`src/rtl/unsigned_array_multiplier_pipelined.sv`:
```
// Pipelined unsigned array multiplier with a valid/ready handshake and a global stall.
// Optional macro UNSIGNED_ARRAY_MULTIPLIER_TRISTATE_OUT_EN floats the result while disabled.
module unsigned_array_multiplier_pipelined #(
  parameter int DATA_WIDTH     = 8,
  parameter int ROWS_PER_STAGE = 2
) (
  input  logic                    Clock_In,
  input  logic                    Reset_In,
  input  logic                    Enable_In,
  input  logic [DATA_WIDTH-1:0]   Data_A_In,
  input  logic [DATA_WIDTH-1:0]   Data_B_In,
  input  logic                    Valid_In,
  output logic                    Ready_Out,
  output logic [2*DATA_WIDTH-1:0] Multiplied_Result_Out,
  output logic                    Valid_Out,
  input  logic                    Ready_In
);

  localparam int NUM_STAGES =
    (DATA_WIDTH + ROWS_PER_STAGE - 1) / ROWS_PER_STAGE;
  localparam int PW = 2 * DATA_WIDTH;

  logic w_advance;

  assign w_advance = Enable_In && (!Valid_Out || Ready_In);
  assign Ready_Out = w_advance;

  for (genvar k = 0; k < NUM_STAGES; k++) begin : g_stage
    localparam int LO = k * ROWS_PER_STAGE;
    localparam int HI = (LO + ROWS_PER_STAGE > DATA_WIDTH) ?
                        DATA_WIDTH : LO + ROWS_PER_STAGE;

    logic                  w_in_vld;
    logic [DATA_WIDTH-1:0] w_in_a;
    logic [DATA_WIDTH-1:0] w_in_b;
    logic [PW-1:0]         w_in_sum;
    logic [PW-1:0]         w_sum;
    logic                  r_vld;
    logic [PW-1:0]         r_sum;

    if (k == 0) begin : g_src
      assign w_in_vld = Valid_In;
      assign w_in_a   = Data_A_In;
      assign w_in_b   = Data_B_In;
      assign w_in_sum = '0;
    end else begin : g_src
      assign w_in_vld = g_stage[k-1].r_vld;
      assign w_in_a   = g_stage[k-1].g_ab.r_a;
      assign w_in_b   = g_stage[k-1].g_ab.r_b;
      assign w_in_sum = g_stage[k-1].r_sum;
    end

    // Only this stage's rows [LO, HI) are added; the rest pass through.
    always_comb begin
      w_sum = w_in_sum;
      for (int j = 0; j < DATA_WIDTH; j++) begin
        if (j >= LO && j < HI && w_in_b[j])
          w_sum = w_sum + (PW'(w_in_a) << j);
      end
    end

    // Operands are only needed by later stages, so the last one drops them.
    if (k < NUM_STAGES - 1) begin : g_ab
      logic [DATA_WIDTH-1:0] r_a;
      logic [DATA_WIDTH-1:0] r_b;

      always_ff @(posedge Clock_In or posedge Reset_In) begin
        if (Reset_In) begin
          r_a <= '0;
          r_b <= '0;
        end else if (w_advance && w_in_vld) begin
          r_a <= w_in_a;
          r_b <= w_in_b;
        end
      end
    end

    always_ff @(posedge Clock_In or posedge Reset_In) begin
      if (Reset_In) begin
        r_vld <= 1'b0;
        r_sum <= '0;
      end else if (w_advance) begin
        r_vld <= w_in_vld;
        if (w_in_vld)
          r_sum <= w_sum;
      end
    end
  end

  assign Valid_Out = g_stage[NUM_STAGES-1].r_vld;

`ifdef UNSIGNED_ARRAY_MULTIPLIER_TRISTATE_OUT_EN
  assign Multiplied_Result_Out = Enable_In ?
    g_stage[NUM_STAGES-1].r_sum : {PW{1'bz}};
`else
  assign Multiplied_Result_Out = g_stage[NUM_STAGES-1].r_sum;
`endif

endmodule

```
`config.mk`:
```
export PLATFORM = asap7
export DESIGN_NAME = unsigned_array_multiplier_pipelined
export DESIGN_NICKNAME = d
export VERILOG_FILES = /design/src/rtl/unsigned_array_multiplier_pipelined.sv
export SDC_FILE = /design/constraint.sdc
export NUM_CORES = 1
export LEC_CHECK = 0
export BUFFER_PORTS_ARGS = -buffer_cell BUFx2_ASAP7_75t_R
export CAP_MARGIN = 0
export CORE_UTILIZATION = 30
export CORNER = BC
export CTS_BUF_LIST = BUFx4_ASAP7_75t_R
export DETAILED_ROUTE_END_ITERATION = 10
export HOLD_SLACK_MARGIN = 10.0
export PLACE_DENSITY_LB_ADDON = 0.3
export SLEW_MARGIN = 20
export SYNTH_ARGS = -nofsm -noshare
export SYNTH_HDL_FRONTEND = slang
export SYNTH_SLANG_ARGS = --single-unit
```
`constraint.sdc`:
```
# times in ps, capacitances in fF
create_clock -name Clock_In -period 370 [get_ports Clock_In]
set_input_delay 37 -clock Clock_In [delete_from_list [all_inputs] [get_ports Clock_In]]
set_output_delay 37 -clock Clock_In [all_outputs]
set_load 0.5 [all_outputs]
```
## Word-level counts from Yosys, hierarchy flattened

Index checks and enable logic that the tools add are counted.

| storage, ports and cells | value |
|---|---|
| input port bits | 21 |
| logic and storage cells | 39 |
| flip-flop bits (word level) | 116 |
| output and inout port bits | 18 |

| operators by class | value |
|---|---|
| add/subtract/negate cells | 7 |
| reduce and logical (&&, ||, !) cells | 10 |
| mux-type cells | 8 |

Operators with widths:

| operator | number |
|---|---|
| $mux 16 | 7 |
| $add 16x10->16 | 1 |
| $add 16x11->16 | 1 |
| $add 16x12->16 | 1 |
| $add 16x13->16 | 1 |
| $add 16x14->16 | 1 |
| $add 16x15->16 | 1 |
| $add 8x9->10 | 1 |
| $mux 8 | 1 |
| $reduce_and 2->1 | 4 |
| $logic_and 1x1->1 | 4 |
| $logic_not 1->1 | 1 |
| $logic_or 1x1->1 | 1 |

## Depth between registers and ports, before layout

Gate-level depths: netlist (run 1).

| depth | value |
|---|---|
| word-level depth | 4 |
| gate-level depth with buffers | 16 |
| gate-level depth less buffers | 15 |

## Worst setup path after synthesis (run 1)

Ideal clock, no wire load.

| path | value |
|---|---|
| path type | register to register |
| from | register g_stage[1].g_ab.r_a[1] |
| to | register g_stage[2].r_sum[10] |
| setup time | 5.9 ps |
| buffers on the path | 0 |
| period minus slack after synthesis | 383.6 ps |
| setup slack | -13.6 ps |
| data required time | 364.1 ps |
| arrival time | 377.7 ps |
| cell stages (with the launch flop) | 16 |
| path through | DFFASRHQNx1 > INVx1 > FAx1 > XOR2x2 > AND2x2 > XNOR2x2 > FAx1 > INVx1 > FAx1 > INVx1 > AO21x1 > AOI221x1 > NOR2x1 > XNOR2x1 > OR4x1 > OA211x2 |

| between the ends | value |
|---|---|
| longest elaborated chain between the ends | 4 |

Ends and longest elaborated chain:

| what | RTL line | text |
|---|---|---|
| start: declaration | 64 | `logic [DATA_WIDTH-1:0] r_a;` |
| start signal: assignment | 72 | `r_a <= w_in_a;` |
| $add 16x12->16 | 58 | `w_sum = w_sum + (PW'(w_in_a) << j);` |
| $mux 16 | 57 | `if (j >= LO && j < HI && w_in_b[j])` |
| $add 16x13->16 | 58 |  |
| $mux 16 (*) | 57 |  |
| end signal: assignment | 85 | `r_sum <= w_sum;` |
| end: declaration | 39 | `logic [PW-1:0] r_sum;` |

Mark *: on every way between the ends. The rest lies on a longest branch, timed or not.
A chain may end at the register's enable or synchronous reset.

## Final worst setup path (run 1)

| path | value |
|---|---|
| from | register g_stage[2].r_sum[6] |
| to | register g_stage[3].r_sum[12], in the netlist Multiplied_Result_Out[12] |

| between the ends | value |
|---|---|
| longest elaborated chain between the ends | 4 |

Ends and longest elaborated chain:

| what | RTL line |
|---|---|
| $add 16x14->16 | 58 |
| $mux 16 (*) | 57 |
| $add 16x15->16 | 58 |
| $mux 16 (*) | 57 |
| end signal: assignment | 85 |
| end: declaration | 39 |

Marked as above.

==> results.json, run 1 <==
{
  "cts_tree": "built",
  "cp-start-kind": "flip-flop",
  "start_util": 0.3036,
  "ios": 39,
  "htree_levels": 3,
  "worst_setup_path_end_kind": "flip-flop",
  "portBuffers": 38,
  "fin_nets": 1085,
  "worst_slack_ps": 10.50,
  "fin_hold_ws_ps": 15.14,
  "via_count": 8554,
  "rows": 73,
  "p_leak_nw": 74.71,
  "grt_pass1_wl_um": 3766,
  "synth_top_flop_cell": "DFFASRHQNx1",
  "tightest_slew_ps": 180.4,
  "required_ps": 409,
  "report.final.slew_viol_count": 0,
  "drc": 0,
  "n_antenna_cell": 0,
  "cp_max_fo": 3,
  "die-area_um2": 480.0,
  "hp-class": "input pin to flip-flop",
  "gp_congestion": 0.5518,
  "fin_worst_skew_ps": 4.285,
  "layout_common_cells": "DFFASRHQNx1 (92), TIEHIx1 (92), INVx1 (80), OA21x2 (71), NAND2x1 (71)",
  "power_density_nw_per_um2": 26860,
  "max-slew-margin-rel": 0.4361,
  "grt_pass1_vias": 7750,
  "max_cap_viol_count": 0,
  "status": "finished clean",
  "dieHeight_um": 21.91,
  "clockRootBuffer": "BUFx4",
  "place_ws_ps": 8.394,
  "yosysSeqAreaShare": 0.2933,
  "path_class": "flip-flop to flip-flop",
  "fin_crit_ps": 359.5,
  "synth_area_per_cell_um2": 0.1291,
  "regArea_um2": 34.88,
  "clk_pin_slew_ps": 23,
  "grt_usage": 0.05823,
  "grt_max_degree": 49,
  "routed_wl_um": 2302,
  "die_w_um": 21.91,
  "wl_per_cell_um": 1.909,
  "max_freq_mhz": 2782,
  "crit_arrival_ps": 398,
  "n_fill_cell": 1924,
  "ys_types": 50,
  "ys_seq_elements": 92,
  "syn-cell-area_um2": 118.9,
  "ir_worst_vdd_v": 0.007723,
  "hold_viol_final": 0,
  "area_delta_synth_final_pct": 10.13,
  "drt_iter0_markers": 168,
  "antenna_left": 0,
  "postSynthCellCount": 921,
  "dp_hpwl_um": 1788,
  "first_pass_iters": 4,
  "drive_gt1_frac": 0.3689,
  "setup-violations-final": 0,
  "post-route-period-util": 0.9716,
  "fp.coreArea_um2": 391.7,
  "cts_buffers": 9,
  "ys_async_sr_fraction": 1.000,
  "vias_per_cell": 7.093,
  "final.setup.tns_ps": 0,
  "clk_latency_ps": 51,
  "clk_path_buf_depth": 2,
  "design_area_um2": 130.9,
  "clock-sinks": 92,
  "overflow": 0,
  "multi_input_area_um2": 72.84,
  "dpl_cell_area_um2": 126.7,
  "ys.warnings.count": 1
}
[cells by family after synthesis]
group,after synthesis,share of synthesized area
AOI/OAI and AO/OA,290,0.2906
xor gates and xnor gates,36,0.04868
adders and majority gates,23,0.03090
buffers and inverters,171,0.09467
DFF,92,0.2933
other,1,0.0003679
and+or+nand+nor,308,0.2414
[worst max-delay path, stage by stage, from the launching register on]
cell and delay (ps):
DFFASRHQNx1 46, NOR2x1 15, FAx1 24, XOR2x2 31, AND2x2 15, XNOR2x2 28
FAx1 21, INVx1 18, FAx1 25, INVx1 15, AO21x1 19, AOI221x1 20
OR3x1 16, AND3x1 19, XNOR2x2 21, OA21x2 14
[sequential cells by signal, summed over array words and instances (netlist names)]
name,flops
g_stage.r_sum,36
g_stage.g_ab.r_a,24
Valid_Out,1
g_stage.r_vld,3
Multiplied_Result_Out,16
g_stage.g_ab.r_b,12
[synth_stat cells, types with 2 or more instances]
master | n | area share
OAI22x1 | 7 | 0.0086
NAND2x1 | 71 | 0.052
OA21x2 | 71 | 0.061
AND3x1 | 32 | 0.024
OR2x4 | 2 | 0.0020
OA22x2 | 5 | 0.0061
OA211x2 | 31 | 0.030
OR4x1 | 17 | 0.015
AND2x2 | 48 | 0.035
BUFx6f | 10 | 0.012
NAND3x1 | 6 | 0.0081
OR2x2 | 32 | 0.024
XOR2x2 | 10 | 0.013
AND5x1 | 6 | 0.0059
DFFASRHQNx1 | 92 | 0.29
AO31x2 | 4 | 0.0078
BUFx3 | 12 | 0.0088
OR5x1 | 7 | 0.0069
OR3x1 | 36 | 0.026
AND4x1 | 13 | 0.011
INVx2 | 4 | 0.0020
AO32x1 | 5 | 0.0049
AO21x1 | 57 | 0.042
AO22x1 | 2 | 0.0022
AOI22x1 | 12 | 0.015
INVx1 | 84 | 0.031
FAx1 | 9 | 0.015
AOI211x1 | 5 | 0.0074
BUFx4f | 8 | 0.0078
OAI21x1 | 19 | 0.019
NOR2x1 | 29 | 0.021
AOI21x1 | 38 | 0.037
MAJx2 | 14 | 0.015
XNOR2x2 | 25 | 0.034
OA31x2 | 4 | 0.0074
BUFx2 | 50 | 0.031
AOI221x1 | 11 | 0.019
AO221x1 | 17 | 0.021
NOR3x1 | 5 | 0.0067
[layout make-up]
class                   instances  area share
clock buffers                   9    0.007015
clock inverters                 7    0.005567
inverters                      90     0.03151
multi-input cells             657      0.5563
flip-flops and latches         92      0.2663
well taps                     146     0.03251
tie cells                      92     0.03073
repair buffers                113     0.07004
[final timing paths]
check	cells past startpoint	slack [ps]	start	end
min reg2reg	1	39	g_stage[1].r_sum[1]	g_stage[1].r_sum[1]
max in group asynchronous	3	263	Reset_In	g_stage[2].r_sum[8]
min in group asynchronous	2	22	Reset_In	g_stage[0].r_sum[0]
max	15	11	g_stage[2].r_sum[6]	Multiplied_Result_Out[12]
max reg2reg	15	11	g_stage[2].r_sum[6]	Multiplied_Result_Out[12]
min	3	15	Data_A_In[7]	g_stage[0].g_ab.r_a[7]
[timing repair]
action,CTS,global route
hold buffers,22,1
resized for setup,0,2
hold endpoints to repair,17,1
endpoints found under the setup margin,0,5
setup buffers,0,9
[layer usage]
layer	share of wire	wire, µm	up-vias	GRT usage
M1	-	-	3380	-
M2	0.41	937	4877	0.1331
M3	0.53	1215	266	0.1254
M4	0.052	119	31	0.01341
M5	0.013	30	0	0.009065
M6	0	0	0	0
M7	0	0	-	0
[per-stage QoR]
| step | power (mW) | utilization | instances |
|---|---|---|---|
| floorplan | 3.081 | - | 1012 |
| global placement | 3.245 | 0.3235 | 1158 |
| detailed placement | 3.257 | 0.3235 | 1158 |
| CTS | 3.464 | 0.3318 | 1196 |
| global route | 3.665 | 0.3343 | 1206 |
| finish | 3.518 | 0.3343 | 1206 |
[power by group]
group          total (mW)  switching, mW  leakage [nW]  internal (mW)
logic                2.49           1.19          62.4           1.30
registers           0.826          0.230          11.3          0.596
clock network       0.206          0.137          1.04         0.0682
total                3.52           1.56          74.7           1.96
No activity file was read; power rests on OpenSTA's default activity.
==> inputs of run 2 (changes only) <==
--- a/config.mk
+++ b/config.mk
@@ -7,7 +7,7 @@
 export LEC_CHECK = 0
 export BUFFER_PORTS_ARGS = -buffer_cell BUFx2_ASAP7_75t_R
 export CAP_MARGIN = 0
-export CORE_UTILIZATION = 30
+export CORE_UTILIZATION = 33
 export CORNER = BC
 export CTS_BUF_LIST = BUFx4_ASAP7_75t_R
 export DETAILED_ROUTE_END_ITERATION = 10
==> constraint.sdc (replaced) <==
# times in ps, capacitances in fF
create_clock -name Clock_In -period 360 [get_ports Clock_In]
set_input_delay 36 -clock Clock_In [delete_from_list [all_inputs] [get_ports Clock_In]]
set_output_delay 36 -clock Clock_In [all_outputs]
set_load 0.5 [all_outputs]
==> results.json, run 2 (synthesized netlist as in run 1, its figures left out) <==
{
  "regArea_um2": 34.88,
  "clk_path_buf_depth": 2,
  "max_flop_register": "g_stage.r_sum",
  "drive_gt1_frac": 0.3741,
  "grt_pass1_vias": 7823,
  "htree_levels": 3,
  "rsz0062_at_grt": "yes",
  "fin_hold_ws_ps": 13.08,
  "required_ps": 397,
  "dieHeight_um": 20.98,
  "drc": 0,
  "cp_max_fo": 3,
  "start_util": 0.3319,
  "report.final.slew_viol_count": 0,
  "drt_iter0_markers": 209,
  "fp.coreArea_um2": 358.2,
  "multi_input_area_um2": 72.90,
  "crit_arrival_ps": 393,
  "max-slew-margin-rel": 0.3810,
  "layout_common_cells": "DFFASRHQNx1 (92), TIEHIx1 (92), INVx1 (79), OA21x2 (71), NAND2x1 (71)",
  "hold_viol_final": 0,
  "worst_setup_path_end_kind": "flip-flop",
  "wl_per_cell_um": 1.880,
  "rows": 70,
  "power_density_nw_per_um2": 27640,
  "post-route-period-util": 0.9890,
  "cts_tree": "built",
  "hold_start": "Data_A_In[6]",
  "dp_hpwl_um": 1726,
  "path_class": "flip-flop to flip-flop",
  "r2r-end": "g_stage[1].r_sum[10]",
  "grt_usage": 0.06403,
  "tightest_slew_ps": 198.1,
  "clk_pin_slew_ps": 22,
  "largest_register_ff_count": 36,
  "drt-m2-wl_um": 912,
  "p_leak_nw": 75.17,
  "via_count": 8539,
  "power.total_mw": 3.621,
  "status": "finished clean",
  "first_pass_iters": 4,
  "worstReg2RegStart": "g_stage[0].r_sum[2]",
  "fin_worst_skew_ps": 3.616,
  "area_delta_synth_final_pct": 10.19,
  "hp-class": "input pin to flip-flop",
  "fin_crit_ps": 356.0,
  "max_freq_mhz": 2809,
  "route.m3.wl_um": 1185,
  "utilization": 0.3657,
  "routed_wl_um": 2263,
  "clock-sinks": 92,
  "max_cap_viol_count": 0,
  "antenna_left": 0,
  "die-area_um2": 440.2,
  "overflow": 0,
  "gp_congestion": 0.5515,
  "ff2ff_setup_slack_ps": 4,
  "min_to": "g_stage[0].g_ab.r_a[6]",
  "die_w_um": 20.98,
  "setup-violations-final": 0,
  "cts_buffers": 9,
  "ios": 39,
  "vias_per_cell": 7.092,
  "place_inst": 1158,
  "n_fill_cell": 1800,
  "n_antenna_cell": 0,
  "fin_nets": 1089,
  "whs_path_depth": 3,
  "ir_worst_vdd_v": 0.006901,
  "grt_max_degree": 93,
  "instances_no_fill": 1204,
  "cp-start-kind": "flip-flop",
  "portBuffers": 38,
  "grt_pass1_wl_um": 3753,
  "reg2reg_depth": 15,
  "clk_latency_ps": 50,
  "wl_m4_um": 125,
  "clockRootBuffer": "BUFx4"
}
## run 2: cell types whose count changed in the layout (fill, tap and decap cells not counted), sizes merged
cell / previous run / this run
CKINVDC: 1 / 0
BUF: 122 / 127
## run 2: how the worst max path moves through the flow
| stage | from | to | slack (ps) | cells after the start |
|---|---|---|---|---|
| floorplan | g_stage[1].r_sum[5] | g_stage[2].r_sum[10] | -9 | 15 |
| global placement | g_stage[1].g_ab.r_a[0] | g_stage[2].r_sum[10] | 7 | 15 |
| detailed placement | g_stage[1].g_ab.r_a[0] | g_stage[2].r_sum[10] | 4 | 15 |
| CTS | g_stage[0].r_sum[2] | g_stage[1].r_sum[10] | 1 | 15 |
| global route | g_stage[1].r_sum[4] | g_stage[2].r_sum[10] | -8 | 15 |
| finish | g_stage[0].r_sum[2] | g_stage[1].r_sum[10] | 4 | 15 |
## run 2: per-layer routing
metal / GRT usage / part of all wire
M7: 0 / 0
M6: 0 / 0
M5: 0.01164 / 0.018
M4: 0.01501 / 0.055
M3: 0.1361 / 0.52
M2: 0.1473 / 0.40
## run 2: repair_timing
action,CTS,global route
setup endpoints to repair,0,6
hold endpoints to repair,16,1
setup buffers,0,7
gates resized for setup,0,1
hold buffers,22,1
## run 2: area by class of cell
cell class,count,share of cell area
timing repair buffer,117,0.07222
clock inverter,6,0.003561
tap,140,0.03116
inverter,90,0.03194
multi-input combinational,657,0.5564
tie,92,0.03071
clock buffer,10,0.007790
sequential,92,0.2662
## run 2: critical path, cell delays in order (launching register included)
cell	delay, ps
DFFASRHQNx1	46
NOR2x1	15
FAx1	24
XOR2x2	29
AND2x2	14
XNOR2x2	23
FAx1	19
INVx1	14
FAx1	18
INVx1	14
AO31x2	17
AOI221x1	22
OR3x2	30
AO32x1	27
NAND2x1	8
OA211x2	19
## run 2: stage by stage
| step | setup WS, ps | TNS (ps) | instance area, µm² |
|---|---|---|---|
| after floorplan | -8.761 | -12.99 | 123.2 |
| after CTS | 1.054 | 0 | 130.3 |
| after detailed placement | 4.185 | 0 | 127.2 |
| final | 3.957 | 0 | 131.0 |
| after global routing | -8.236 | -31.31 | 131.0 |
| after global placement | 6.674 | 0 | 127.2 |
## run 2: report_power, final
part | internal (mW) | leakage, nW | switching (mW)
combinational | 1.33 | 62.8 | 1.22
clock | 0.0759 | 1.09 | 0.140
sequential | 0.613 | 11.3 | 0.239
==> inputs of run 3 (changes only) <==
--- a/config.mk
+++ b/config.mk
@@ -7,12 +7,14 @@
 export LEC_CHECK = 0
 export BUFFER_PORTS_ARGS = -buffer_cell BUFx2_ASAP7_75t_R
 export CAP_MARGIN = 0
+export CELL_PAD_IN_SITES_DETAIL_PLACEMENT = 2
+export CELL_PAD_IN_SITES_GLOBAL_PLACEMENT = 2
 export CORE_UTILIZATION = 33
 export CORNER = BC
 export CTS_BUF_LIST = BUFx4_ASAP7_75t_R
 export DETAILED_ROUTE_END_ITERATION = 10
 export HOLD_SLACK_MARGIN = 10.0
-export PLACE_DENSITY_LB_ADDON = 0.3
+export PLACE_DENSITY = 0.71
 export SLEW_MARGIN = 20
 export SYNTH_ARGS = -nofsm -noshare
 export SYNTH_HDL_FRONTEND = slang
==> results.json, run 3 (synthesized netlist as in run 1, its figures left out) <==
{
  "grt_pass1_vias": 8673,
  "ir_worst_vdd_v": 0.006492,
  "p_int_mw": 2.064,
  "place_inst": 1164,
  "crit_arrival_ps": 391,
  "instances_no_fill": 1215,
  "max_cap_viol_count": 0,
  "portBuffers": 38,
  "vias_per_cell": 7.160,
  "fp.coreArea_um2": 358.2,
  "path_class": "flip-flop to flip-flop",
  "p_leak_nw": 76.02,
  "overflow": 0,
  "place_ws_ps": 1.062,
  "n_antenna_cell": 0,
  "largest_register_ff_count": 36,
  "antenna_left": 0,
  "max_flop_register": "g_stage.r_sum",
  "reg2reg_depth": 15,
  "drt-m2-wl_um": 1068,
  "worstReg2RegStart": "g_stage[0].g_ab.r_a[0]",
  "utilization": 0.3691,
  "critPathSlowestCell": "DFFASRHQNx1",
  "via_count": 8699,
  "first_pass_iters": 4,
  "rows": 70,
  "htree_levels": 3,
  "drt_iter0_markers": 186,
  "clockRootBuffer": "BUFx4",
  "dp_hpwl_um": 2040,
  "required_ps": 397,
  "fin_nets": 1100,
  "p_comb_frac": 0.708,
  "cp-start-kind": "flip-flop",
  "wl_per_cell_um": 2.160,
  "status": "finished clean",
  "gp_congestion": 0.5424,
  "p_sw_frac": 0.4447,
  "clk_path_buf_depth": 2,
  "cp_max_fo": 3,
  "ff2ff_setup_slack_ps": 6,
  "design_area_um2": 132.2,
  "clk_latency_ps": 51,
  "route.m3.wl_um": 1446,
  "routed_wl_um": 2624,
  "rsz0062_at_grt": "yes",
  "fin_hold_ws_ps": 11.31,
  "layout_common_cells": "DFFASRHQNx1 (92), TIEHIx1 (92), INVx1 (79), OA21x2 (71), NAND2x1 (71)",
  "die_w_um": 20.98,
  "clock-sinks": 92,
  "fin_crit_ps": 354.5,
  "power_density_nw_per_um2": 28110,
  "cts_buffers": 9,
  "max-slew-margin-rel": 0.6763,
  "p_seq_frac": 0.229,
  "die-area_um2": 440.2,
  "drc": 0,
  "critPathMostFrequentCell": "FAx1",
  "r2r-end": "g_stage[1].r_sum[10]",
  "hp-class": "input pin to async pin",
  "grt_max_degree": 65,
  "tightest_slew_ps": 103.6,
  "setup-violations-final": 0,
  "ios": 39,
  "dpl_cell_area_um2": 127.6,
  "cp.buffers_inverters": 2,
  "post-route-period-util": 0.9846,
  "fin_worst_skew_ps": 4.336,
  "path_cells": "NOR2x1 -> FAx1 -> XOR2x2 -> AND2x2 -> XNOR2x2 -> FAx1 -> INVx1 -> FAx1 -> INVx1 -> AO31x2 -> AOI221x1 -> OR3x2 -> AO32x1 -> NAND2x1 -> OA211x2",
  "clk_pin_slew_ps": 23,
  "area_delta_synth_final_pct": 11.21,
  "grt_usage": 0.07374,
  "power_switching_mw": 1.653,
  "cp_top_family": "compound AO/OA/AOI/OAI gates",
  "drive_gt1_frac": 0.3805,
  "max_freq_mhz": 2821,
  "worst_setup_path_end_kind": "flip-flop",
  "worst_slack_ps": 5.549,
  "n_fill_cell": 2172,
  "start_util": 0.3319,
  "dieHeight_um": 20.98,
  "cts_tree": "built",
  "hold_viol_final": 0,
  "report.final.slew_viol_count": 0,
  "p_clk_frac": 0.063,
  "wl_m4_um": 72,
  "cp_slowest_stage_delay_ps": 47,
  "grt_pass1_wl_um": 4253
}
## run 3: worst max path at each step
stage / slack, ps / from / depth (start not counted) / to
2_1_floorplan: -9 / g_stage[1].r_sum[5] / 15 / g_stage[2].r_sum[10]
3_3_place_gp: 5 / g_stage[0].r_sum[2] / 15 / g_stage[1].r_sum[8]
3_5_place_dp: 1 / g_stage[2].r_sum[6] / 15 / Multiplied_Result_Out[12]
4_1_cts: 0.4 / g_stage[1].g_ab.r_a[0] / 15 / g_stage[2].r_sum[10]
5_1_grt: -8 / g_stage[1].g_ab.r_a[0] / 15 / g_stage[2].r_sum[10]
6_report: 6 / g_stage[0].g_ab.r_a[0] / 15 / g_stage[1].r_sum[10]
## run 3: area by class of cell
| class | count | area [µm²] | share of cell area |
|---|---|---|---|
| flip-flops and latches | 92 | 34.88 | 0.2638 |
| tie cells | 92 | 4.024 | 0.03043 |
| clock inverters | 6 | 0.7873 | 0.005954 |
| clock buffers | 10 | 1.021 | 0.007719 |
| well taps | 140 | 4.082 | 0.03087 |
| repair buffers | 128 | 10.35 | 0.07829 |
| inverters | 90 | 4.184 | 0.03165 |
| multi-input cells | 657 | 72.90 | 0.5513 |
## run 3: power groups by stage
stage | clock network, mW | registers, mW | logic (mW)
after floorplan | 0 | 0.730 | 2.45
after global routing | 0.249 | 0.871 | 2.76
after detailed placement | 0 | 0.868 | 2.55
after global placement | 0 | 0.865 | 2.53
after CTS | 0.239 | 0.856 | 2.59
final | 0.233 | 0.851 | 2.63
## run 3: metal layers
metal	track usage	share of wire	up-vias
M7	0	0	-
M6	0	0	0
M5	0.01406	0.014	0
M4	0.01171	0.027	35
M3	0.1705	0.55	162
M2	0.1577	0.41	5092
M1	-	-	3410
## run 3: through the flow
stage | power, mW | TNS [ps]
2_1_floorplan | 3.177 | -12.99
3_5_place_dp | 3.416 | 0
3_3_place_gp | 3.395 | 0
5_1_grt | 3.878 | -29.26
6_report | 3.717 | 0
4_1_cts | 3.682 | 0
## run 3: repair_timing
action	4_1_cts	5_1_grt
gates resized for setup	0	1
pin swaps	5	11
setup endpoints to repair	4	6
setup buffers	4	7
hold buffers	23	1
endpoints found under the hold margin	45	1
## run 3: worst reg2reg max path, delay by kind of cell, from the launching register on
kind,cells,stage delay [ps]
buf+inv,2,30
simple gates,4,68
flops,1,47
compound gates,4,85
xor+xnor,2,53
fa+ha+maj,3,58
